===== config.mk =====
export PLATFORM = asap7
export DESIGN_NAME = fpu_issue_queue
export DESIGN_NICKNAME = d
export VERILOG_FILES = /design/src/rtl/fpu_issue_queue.sv
export SDC_FILE = /design/constraint.sdc
export NUM_CORES = 1
export LEC_CHECK = 0
export ABC_AREA = 1
export BUFFER_PORTS_ARGS = -buffer_cell BUFx2_ASAP7_75t_R
export CORE_UTILIZATION = 40
export CORNER = WC
export DETAILED_ROUTE_END_ITERATION = 16
export GPL_TIMING_DRIVEN = 0
export PLACE_DENSITY_LB_ADDON = 0.25
export SLEW_MARGIN = 20
export SYNTH_ARGS = -nofsm -noshare
export SYNTH_HDL_FRONTEND = slang
export SYNTH_SLANG_ARGS = --single-unit

===== constraint.sdc =====
# times in ps, capacitances in fF
create_clock -name clk_i -period 600 [get_ports clk_i]
set_clock_uncertainty 15 [all_clocks]
set_input_delay 120 -clock clk_i [delete_from_list [all_inputs] [get_ports clk_i]]
set_output_delay 120 -clock clk_i [all_outputs]
set_load 5 [all_outputs]

===== src/rtl/fpu_issue_queue.sv =====
// fpu_issue_queue: in-order request FIFO in front of the FP unit. It assigns a
// wrapping tag to each request and limits how many operations are in flight.
// Latency: 1 cycle minimum from push to offer. There is no fall-through path.
// Backpressure: req_ready drops when the queue is full. The FPU is offered an
// entry only while outstanding < MAX_OUT.
// Ports:
//   clk_i, rst_i (sync, active-high), flush_i
//   req_*    upstream valid/ready request {operands, op, op_mod, rnd}
//   fpu_*    downstream valid/ready issue {operands, op, op_mod, rnd, tag}
//   fpu_done_i: one completion per pulse
//   count_o, outstanding_o, err_o (sticky completion underflow)
module fpu_issue_queue #(
  parameter int WIDTH   = 16,
  parameter int DEPTH   = 4,
  parameter int TAG_W   = 4,
  parameter int MAX_OUT = 2
) (
  input  logic                         clk_i,
  input  logic                         rst_i,
  input  logic                         flush_i,
  input  logic                         req_valid_i,
  output logic                         req_ready_o,
  input  logic [3*WIDTH-1:0]           req_operands_i,
  input  logic [3:0]                   req_op_i,
  input  logic                         req_op_mod_i,
  input  logic [2:0]                   req_rnd_i,
  output logic                         fpu_in_valid_o,
  input  logic                         fpu_in_ready_i,
  output logic [3*WIDTH-1:0]           fpu_operands_o,
  output logic [3:0]                   fpu_op_o,
  output logic                         fpu_op_mod_o,
  output logic [2:0]                   fpu_rnd_o,
  output logic [TAG_W-1:0]             fpu_tag_o,
  input  logic                         fpu_done_i,
  output logic [$clog2(DEPTH):0]       count_o,
  output logic [$clog2(MAX_OUT):0]     outstanding_o,
  output logic                         err_o
);

  localparam int PTR_W = $clog2(DEPTH);
  localparam int CNT_W = PTR_W + 1;
  localparam int OUT_W = $clog2(MAX_OUT) + 1;
  localparam logic [CNT_W-1:0] DEPTH_C = CNT_W'(DEPTH);
  localparam logic [OUT_W-1:0] MAX_C   = OUT_W'(MAX_OUT);

  typedef struct packed {
    logic [3*WIDTH-1:0] operands;
    logic [3:0]         op;
    logic               op_mod;
    logic [2:0]         rnd;
    logic [TAG_W-1:0]   tag;
  } entry_t;

  entry_t            mem [DEPTH];
  entry_t            head;
  logic [PTR_W-1:0]  wr_ptr;
  logic [PTR_W-1:0]  rd_ptr;
  logic [CNT_W-1:0]  count;
  logic [OUT_W-1:0]  outstanding;
  logic [TAG_W-1:0]  tag_cnt;
  logic              err;
  logic              push;
  logic              pop;

  // Ready uses the registered count, so a full queue refuses a push even
  // when a pop happens in the same cycle.
  assign req_ready_o    = (count < DEPTH_C) && !flush_i;
  assign fpu_in_valid_o = (count != '0) && (outstanding < MAX_C);
  assign push           = req_valid_i && req_ready_o;
  assign pop            = fpu_in_valid_o && fpu_in_ready_i;

  // The payload comes straight from storage. It stays stable while stalled
  // because rd_ptr moves only on a pop.
  assign head           = mem[rd_ptr];
  assign fpu_operands_o = head.operands;
  assign fpu_op_o       = head.op;
  assign fpu_op_mod_o   = head.op_mod;
  assign fpu_rnd_o      = head.rnd;
  assign fpu_tag_o      = head.tag;
  assign count_o        = count;
  assign outstanding_o  = outstanding;
  assign err_o          = err;

  // Storage needs no reset. Entries are only observed while count != 0.
  always_ff @(posedge clk_i) begin
    if (push && !rst_i) begin
      mem[wr_ptr] <= '{operands: req_operands_i, op: req_op_i,
                       op_mod: req_op_mod_i, rnd: req_rnd_i, tag: tag_cnt};
    end
  end

  always_ff @(posedge clk_i) begin
    if (rst_i) begin
      wr_ptr      <= '0;
      rd_ptr      <= '0;
      count       <= '0;
      outstanding <= '0;
      tag_cnt     <= '0;
      err         <= 1'b0;
    end else if (flush_i) begin
      // Flush behaves like reset, except that err stays sticky.
      wr_ptr      <= '0;
      rd_ptr      <= '0;
      count       <= '0;
      outstanding <= '0;
      tag_cnt     <= '0;
    end else begin
      if (push) begin
        wr_ptr  <= wr_ptr + 1'b1;
        tag_cnt <= tag_cnt + 1'b1;
      end
      if (pop) begin
        rd_ptr <= rd_ptr + 1'b1;
      end

      case ({push, pop})
        2'b10:   count <= count + 1'b1;
        2'b01:   count <= count - 1'b1;
        default: ;
      endcase

      // A completion with nothing in flight is an underflow. The counter
      // holds at zero and the error is latched.
      case ({pop, fpu_done_i})
        2'b10: outstanding <= outstanding + 1'b1;
        2'b01: begin
          if (outstanding == '0) begin
            err <= 1'b1;
          end else begin
            outstanding <= outstanding - 1'b1;
          end
        end
        default: ;
      endcase
    end
  end

endmodule


==> results.yml, run 1 <==
route:
  wl_per_cell_um: 2.22
  drt_iter0_drc: 239
  ant_nets: 0
  vias: 12000
  vias_per_cell: 7.05
  drtPass1Iterations: 4
  finalWirelength_mm: 3.78
  drc_errors: 0
logic_synthesis:
  synth-xor-area-share: 0.000927
  syn_nets: 1351
  yosys.area_share.simple: 0.120
  synth_cell_types: 24
  syn_inst: 1289
  syn_area_per_cell_um2: 0.134
  yosys-top-cells-area: "DFFHQNx1 (43%), AO21x1 (18%), OAI21x1 (17%), NAND2x1 (9.8%), BUFx12f (3.2%)"
  synth_compound_area_frac: 0.356
  synth_comb_area_leader: "compound AO/OA/AOI/OAI gates"
  yosysTopAreaCell: "DFFHQNx1"
  synth_area_um2: 173
  synthAdderAreaFrac: 0
  synth_top_cell_area_share: 0.432
  synth_seq_area_share: 0.432
  ys_warn_count: 1
  ys_seq_elements: 256
cts:
  cts.sinks: 256
  clock_path_buffers: 3
  clk_latency_ps: 139
  cts_tree: "built"
  root_buffer: "BUFx4"
  cts_made_buffers: 35
  htree_levels: 2
  cts.clk_slew.worst_paths_ps: 21
critical_path:
  cp_num_buf_inv: 4
  crit_path_end_kind: "primary output"
  cpMaxStageDelayCell: "DFFHQNx2"
  cpLargestDelayFamily: "buffers and inverters"
  cp_max_fo: 10
  critPathArrivalTime_ps: 486
  cp-start-kind: "flip-flop"
  path_cells: "BUFx6f > BUFx6f > BUFx4f > AO21x1 > AO21x1 > NAND2x1 > BUFx3"
  cpPeakStageDelay_ps: 92
  required_ps: 465
  critical_path_class: "reg2out"
cells_and_area:
  antenna_cells: 0
  fin_util: 0.480
  fin_nets: 1584
  area_growth_pct: 18.1
  drive_gt1_frac: 0.250
power_and_ir_drop:
  power_frac_clock: 0.336
  seq_power_share: 0.455
  p_int_mw: 0.795
  peakVddDrop_v: 0.00159
  comb_power_share: 0.209
  p_sw_frac: 0.262
  p_switching_mw: 0.284
  p_leak_nw: 2790
  powerDensity_nw_per_um2: 5290
grt:
  use_m4: 0.0314
  grt_busiest_layer: "M2"
  grt_first_pass_wirelength_mm: 5.84
  overflow: 0
  grt_max_degree: 11
  use_m3: 0.171
  track_usage: 0.0886
  grt_pass1_vias: 11300
  grt_util_m2: 0.213
timing:
  relSlewSlack: 0.668
  maxSlewViolCount: 0
  min_period_ps: 621
  setup_slack_ps: -21.0
  fin_crit_sh: 1.03
  setup_viol: 58
  worstMarginPinSlew_ps: 106
  fmax_mhz: 1610
  rsz0062_at_grt: "true"
  hold_viol_final: 0
floorplan:
  rows: 76
  start_util: 0.407
  io_pins: 130
  die_h_um: 22.8
  core_area_um2: 426
  die_w_um: 22.8
  dieArea_um2: 520
placed_design:
  dp_slack_ps: 2.13
  gp_congestion: 0.547
  dp_hpwl_mm: 2.65
  portBuffers: 129
run_status:
  status: "finished with violations"
  failed_checks: "negative setup slack"
worst_hold_path:
  min_path_type: "in2reg"
flow_run:
  drv_cap: 0
timing repair:
item                                   4_1_cts  5_1_grt
pin swaps                                    2        4
setup buffers                                8        1
cloned                                       2        1
endpoints found under the hold margin       67       54
hold buffers                                36       22
setup endpoints to repair                   60       60
resized for setup                          122       20
per-stage QoR:
| stage | hold slack [ps] | total power, mW | TNS (ps) | std cells | cell area (um2) |
|---|---|---|---|---|---|
| 2_1_floorplan | 57.8 | 0.671 | 0 | 1289 | 173 |
| 3_3_place_gp | 59.3 | 0.718 | -16.4 | 1570 | 187 |
| 3_5_place_dp | 60.2 | 0.720 | 0 | 1570 | 187 |
| 4_1_cts | 0.0387 | 1.09 | -1366 | 1678 | 202 |
| 5_1_grt | 15.6 | 1.12 | -2420 | 1700 | 204 |
| 6_report | 26.2 | 1.08 | -670 | 1700 | 204 |
layer usage:
metal	share of wire	wire, um
M2	0.41	1570
M3	0.46	1750
M4	0.094	356
M5	0.027	103
M6	0	0
M7	0	0
power groups by stage:
stage                     Combinational (mW)  Clock (mW)  Sequential, mW
after floorplan                        0.169           0           0.502
after global placement                 0.213           0           0.504
after detailed placement               0.214           0           0.505
after CTS                              0.226       0.368           0.493
after global routing                   0.237       0.383           0.495
final                                  0.226       0.363           0.492
worst paths after layout:
path / startpoint / end / slack (ps) / depth (start not counted)
max: flip-flop / fpu_operands_o[8] / -21 / 7
min: fpu_done_i / err_o$_SDFFE_PP0P_ / 26 / 4
max reg2reg: count_o[2]$_SDFFE_PP0P_ / mem[1][26]$_DFFE_PP_ / 135 / 8
min reg2reg: mem[3][2]$_DFFE_PP_ / mem[3][2]$_DFFE_PP_ / 60 / 1
synth_stat cells (all sizes together):
master	count
AO21	364
DFFHQN	256
OAI21	246
NAND2	195
BUF	105
INV	77
NOR2	14
AND3	9
AND2	6
OA21	5
OR3	5
AOI21	4
NOR3	1
OAI22	1
XOR2	1
registers in the layout (all words and copies together), names as in the netlist, named ones only:
| name | count |
|---|---|
| count_o | 3 |
| err_o | 1 |
| wr_ptr | 2 |
| tag_cnt | 4 |
| rd_ptr | 2 |
| outstanding_o | 2 |
| mem | 240 |
cell families (layout without fill, tap and decap cells):
family,count (synthesis),after routing
buffers and inverters,182,441
AO/OA/AOI/OAI,620,620
flip-flops,256,256
AND/OR/NAND/NOR,230,230
XOR/XNOR,1,1
area by class of cell:
class                      instances  area (um2)
timing repair buffer             197        16.0
clock buffer                      63        9.11
fill                            2209         221
multi-input combinational        851        82.5
sequential                       256        74.7
buffer                           104        14.0
inverter                          77        3.57
tap                              152        4.43
tightest hold or removal path: stages:
cell and delay (ps):
BUFx2 29, OAI21x1 16, OR3x1 24, OAI21x1 11
placed cells by master, fill, tap and decap left out, types with 2 or more instances in the layout:
cell type and instances:
OAI21x1 246, BUFx3 82, OR3x1 5, BUFx4f 23, BUFx2 179, NAND2x1 193, DFFHQNx1 255, OA21x2 5
NOR2x2 2, BUFx12f 29, BUFx6f 10, BUFx8 32, BUFx4 5, BUFx10 3, AND2x2 5, AND3x4 2
INVx1 73, AND3x1 7, AOI21x1 4, AO21x1 364, NOR2x1 12, NAND2x2 2, INVx2 2
Power figures use the tool's default switching activity.
==> run 2, diff against run 1 <==
Settings changed: SKIP_LAST_GASP set to 1.
Clock period 600 ps to 690 ps, I/O delays scaled along.
==> run 2 against run 1 <==
The flow now finishes without violations. Global-route usage decreased by 0.061 points. Combinational power decreased by 18%. Critical path depth unchanged. Power decreased by 14%. Final cell count decreased by 3.6%.
==> results.yml, run 2 (synthesis results as in run 1) <==
run_status:
  status: "finished clean"
cells_and_area:
  fillers: 2205
  fin_nets: 1523
  seq_area_um2: 74.7
  design_area_um2: 197
  mostFrequentLayoutCells: "AO21x1 (364), DFFHQNx1 (255), OAI21x1 (246), BUFx2 (199), NAND2x1 (193)"
  multi_input_comb_area_um2: 82.5
  final_common_cell: "AO21x1"
  regMostFlops: "mem"
  largest_reg_flops: 240
  drive_gt1_frac: 0.219
  area_growth_pct: 13.8
  antenna_cells: 0
route:
  ant_nets: 0
  vias_per_cell: 7.17
  wl_per_cell_um: 2.29
  finalWirelength_mm: 3.75
  drtPass1Iterations: 4
  drt_iter0_drc: 234
  vias: 11700
  drc_errors: 0
floorplan:
  die_w_um: 22.8
  start_util: 0.407
  dieArea_um2: 520
  die_h_um: 22.8
  core_area_um2: 426
  rows: 76
  io_pins: 130
power_and_ir_drop:
  p_leak_nw: 2590
  power_frac_clock: 0.340
  p_switching_mw: 0.245
  p_sw_frac: 0.263
  powerDensity_nw_per_um2: 4730
  peakVddDrop_v: 0.00149
  comb_power_share: 0.200
  p_int_mw: 0.682
  seq_power_share: 0.461
critical_path:
  required_ps: 537
  cpMaxStageDelayCell: "DFFHQNx2"
  critPathArrivalTime_ps: 512
  critical_path_class: "reg2out"
  cp-start-kind: "flip-flop"
  cpPeakStageDelay_ps: 99
  crit_path_end_kind: "primary output"
  cp_max_fo: 10
  path_cells: "BUFx6f > BUFx6f > BUFx2 > AO21x1 > AO21x1 > NAND2x1 > BUFx2"
timing:
  fmax_mhz: 1500
  fin_crit_sh: 0.963
  maxSlewViolCount: 0
  fin_tns_setup_ps: 0
  setup_viol: 0
  relSlewSlack: 0.668
  worstMarginPinSlew_ps: 106
  hold_viol_final: 0
  rsz0062_at_grt: "true"
  min_period_ps: 665
cts:
  cts.sinks: 256
  cts.clk_slew.worst_paths_ps: 21
  clk_latency_ps: 139
  cts_made_buffers: 35
  cts_tree: "built"
  clock_path_buffers: 3
  htree_levels: 2
  root_buffer: "BUFx4"
placed_design:
  dp_hpwl_mm: 2.65
  placed_area_um2: 187
  gp_congestion: 0.547
  portBuffers: 129
worst_hold_path:
  min_path_type: "in2reg"
grt:
  grt_first_pass_wirelength_mm: 5.78
  track_usage: 0.0880
  overflow: 0
  grt_pass1_vias: 11100
  grt_max_degree: 11
flow_run:
  drv_cap: 0
run 2: cell count changes in the layout (fill, tap and decap cells not counted):
cell	previous run	this run
BUFx12f	29	21
BUFx2	179	199
BUFx3	82	18
BUFx4f	23	21
BUFx6f	10	3
INVx4	0	1
INVx8	1	0
run 2: repair_timing:
item / 4_1_cts / 5_1_grt
hold endpoints to repair: 0 / 1
endpoints found under the setup margin: 60 / 55
hold buffers: 0 / 1
resized for setup: 3 / 13
setup buffers: 4 / 1
run 2: area by class of cell:
cell class / instances / area share
Timing Repair Buffer: 135 / 0.0512
Multi-Input combinational cell: 851 / 0.419
Buffer: 105 / 0.0633
Clock buffer: 63 / 0.0463
Inverter: 77 / 0.0179
Tap cell: 152 / 0.0225
Sequential cell: 256 / 0.379
run 2: worst max-delay path, delay by kind of cell (launching register included):
family | cells | cell delay, ps
AND/OR/NAND/NOR | 1 | 20
AO/OA/AOI/OAI | 2 | 77
flip-flops | 1 | 99
buffers and inverters | 4 | 167
run 2: through the flow:
stage	instances	hold slack, ps	power [mW]	worst slack (ps)	utilization
after floorplan	1289	57.8	0.584	221	-
after global placement	1570	59.3	0.624	68.2	0.439
after detailed placement	1570	60.2	0.626	74.1	0.439
after CTS	1637	0.723	0.936	1.25	0.461
after global routing	1639	6.83	0.959	-2.94	0.462
final	1639	22.1	0.930	25.3	0.462
run 2: power by group through the flow:
stage	Sequential (mW)	Combinational, mW	Clock (mW)
after CTS	0.428	0.187	0.320
after global placement	0.439	0.186	0
after global routing	0.430	0.195	0.334
final	0.428	0.186	0.316
after floorplan	0.437	0.147	0
after detailed placement	0.440	0.187	0
run 2: worst paths after layout:
kind,startpoint,end,slack [ps],cells past startpoint
worst max-delay path,flip-flop,fpu_operands_o[8],25,7
worst max register to register,count_o[2]$_SDFFE_PP0P_,mem[1][26]$_DFFE_PP_,224,8
worst min register to register,mem[3][49]$_DFFE_PP_,mem[3][49]$_DFFE_PP_,60,1
worst min-delay path,req_operands_i[11],mem[3][23]$_DFFE_PP_,22,3
run 2: layer usage:
metal,vias to the layer above,wire length (um),global-route usage
M5,0,106,0.0187
M2,6394,1560,0.213
M1,4689,-,-
M6,0,0,0
M7,-,0,0
M3,548,1720,0.167
M4,113,358,0.0318
==> run 3, diff against run 2 <==
Settings changed: PLACE_DENSITY_LB_ADDON 0.25 to not set.
==> run 3 against run 2 <==
Via count fell by 0.44%. Clock power decreased by 4%. Power decreased by 1.4%. Routed wire length up 0.59%. Worst setup slack improved by 4.8 ps. Design area shrank 0.34%. Register-to-register slack better by 5 ps. First-iteration DRC count decreased by 49%. Hold slack better by 0.75 ps. Largest cell class unchanged. Global-route usage is 0.10 points higher. Combinational power about the same.
==> results.yml, run 3 (synthesis results as in run 1) <==
timing:
  hold_viol_final: 0
  fin_crit_sh: 0.956
  holdWs_ps: 22.8
  worstMarginPinSlew_ps: 102
  fmax_mhz: 1520
  setup_viol: 0
  rsz0062_at_grt: "false"
  min_period_ps: 660
  maxSlewViolCount: 0
  fin_tns_setup_ps: 0
  relSlewSlack: 0.680
placed_design:
  gp_congestion: 0.553
  portBuffers: 129
  dp_hpwl_mm: 2.68
cts:
  clk_latency_ps: 140
  cts_tree: "built"
  clock_path_buffers: 3
  root_buffer: "BUFx4"
  cts.sinks: 256
  htree_levels: 2
  cts.clk_slew.worst_paths_ps: 22
  cts_made_buffers: 35
critical_path:
  cpMaxStageDelayCell: "DFFHQNx1"
  reg2reg_setup_slack_ps: 229
  cpLargestDelayFamily: "buffers and inverters"
  rr_startpoint: "count_o[2]$_SDFFE_PP0P_"
  critPathArrivalTime_ps: 507
  path_cells: "BUFx4f > BUFx2 > AO21x1 > AO21x1 > NAND2x1 > BUFx2"
  cp-start-kind: "flip-flop"
  cp_num_buf_inv: 3
  rr_endpoint: "mem[1][26]$_DFFE_PP_"
  cp_num_cells: 6
  required_ps: 537
  crit_end: "fpu_operands_o[14]"
  cpPeakStageDelay_ps: 104
  crit_path_end_kind: "primary output"
  cp_max_fo: 10
  ff2ff_path_depth: 8
  critical_path_class: "reg2out"
worst_hold_path:
  hp-start: "req_operands_i[22]"
  min_path_type: "in2reg"
grt:
  grt_first_pass_wirelength_mm: 5.84
  track_usage: 0.0890
  grt_max_degree: 11
  overflow: 0
  grt_pass1_vias: 10900
floorplan:
  dieArea_um2: 520
  core_area_um2: 426
  die_w_um: 22.8
  die_h_um: 22.8
  start_util: 0.407
  io_pins: 130
  rows: 76
flow_run:
  drv_cap: 0
route:
  drt_iter0_drc: 119
  finalWirelength_mm: 3.78
  drc_errors: 0
  ant_nets: 0
  vias_per_cell: 7.14
  drtPass1Iterations: 4
  vias: 11700
  wl_per_cell_um: 2.31
cells_and_area:
  mostFrequentLayoutCells: "AO21x1 (364), DFFHQNx1 (255), OAI21x1 (246), BUFx2 (200), NAND2x1 (193)"
  antenna_cells: 0
  largest_reg_flops: 240
  final_common_cell: "AO21x1"
  drive_gt1_frac: 0.218
  regMostFlops: "mem"
  fillers: 2164
  area_growth_pct: 13.4
  fin_nets: 1522
run_status:
  status: "finished clean"
power_and_ir_drop:
  powerDensity_nw_per_um2: 4670
  p_total_mw: 0.917
  peakVddDrop_v: 0.00178
  p_leak_nw: 2570
[run 3: worst reg2reg max path: cells and delay by family (launching register included)]
kind,cells,stage delay [ps]
and+or+nand+nor,5,202
AOI/OAI and AO/OA,1,24
DFF,1,111
buffers and inverters,2,97
[run 3: metal layers]
metal | track usage | wire, um | share of wire
M7 | 0 | 0 | 0
M6 | 0 | 0 | 0
M5 | 0.0221 | 110 | 0.029
M4 | 0.0246 | 321 | 0.085
M3 | 0.161 | 1660 | 0.44
M2 | 0.230 | 1690 | 0.45
[run 3: what timing repair did]
item,CTS,global route
resized for setup,6,6
endpoints found under the hold margin,1,0
setup buffers,4,0
hold buffers,1,0
endpoints found under the setup margin,60,40
[run 3: stage by stage]
stage	std cells	instance area, um2	setup slack (ps)	util
after detailed placement	1570	187	72.4	0.439
after floorplan	1289	173	221	-
after global routing	1637	196	1.06	0.461
final	1637	196	30.1	0.461
after CTS	1637	196	1.33	0.461
after global placement	1570	187	74.9	0.439
[run 3: worst min-delay path by stage]
stage | to | slack, ps | cells past startpoint
3_5_place_dp | mem[3][27]$_DFFE_PP_ | 60 | 1
6_report | mem[3][34]$_DFFE_PP_ | 23 | 3
5_1_grt | mem[2][46]$_DFFE_PP_ | 9 | 3
3_3_place_gp | mem[3][19]$_DFFE_PP_ | 59 | 1
2_1_floorplan | mem[3][19]$_DFFE_PP_ | 58 | 1
4_1_cts | mem[2][33]$_DFFE_PP_ | 15 | 3
[run 3: cell type report]
class                   instances  area (um2)  area share
inverters                      77        3.48      0.0178
flip-flops and latches        256        74.7       0.381
repair buffers                134        9.78      0.0499
plain buffers                 105        12.5      0.0638
well taps                     152        4.43      0.0226
clock buffers                  61        8.60      0.0439
multi-input cells             851        82.5       0.421
clock inverters                 1       0.102    0.000520
[run 3: power breakdown]
group | total (mW) | leakage (nW) | switching, mW | internal (mW)
logic | 0.186 | 1590 | 0.0989 | 0.0851
registers | 0.428 | 819 | 0.0194 | 0.408
clock network | 0.303 | 156 | 0.125 | 0.177
total | 0.917 | 2570 | 0.244 | 0.671
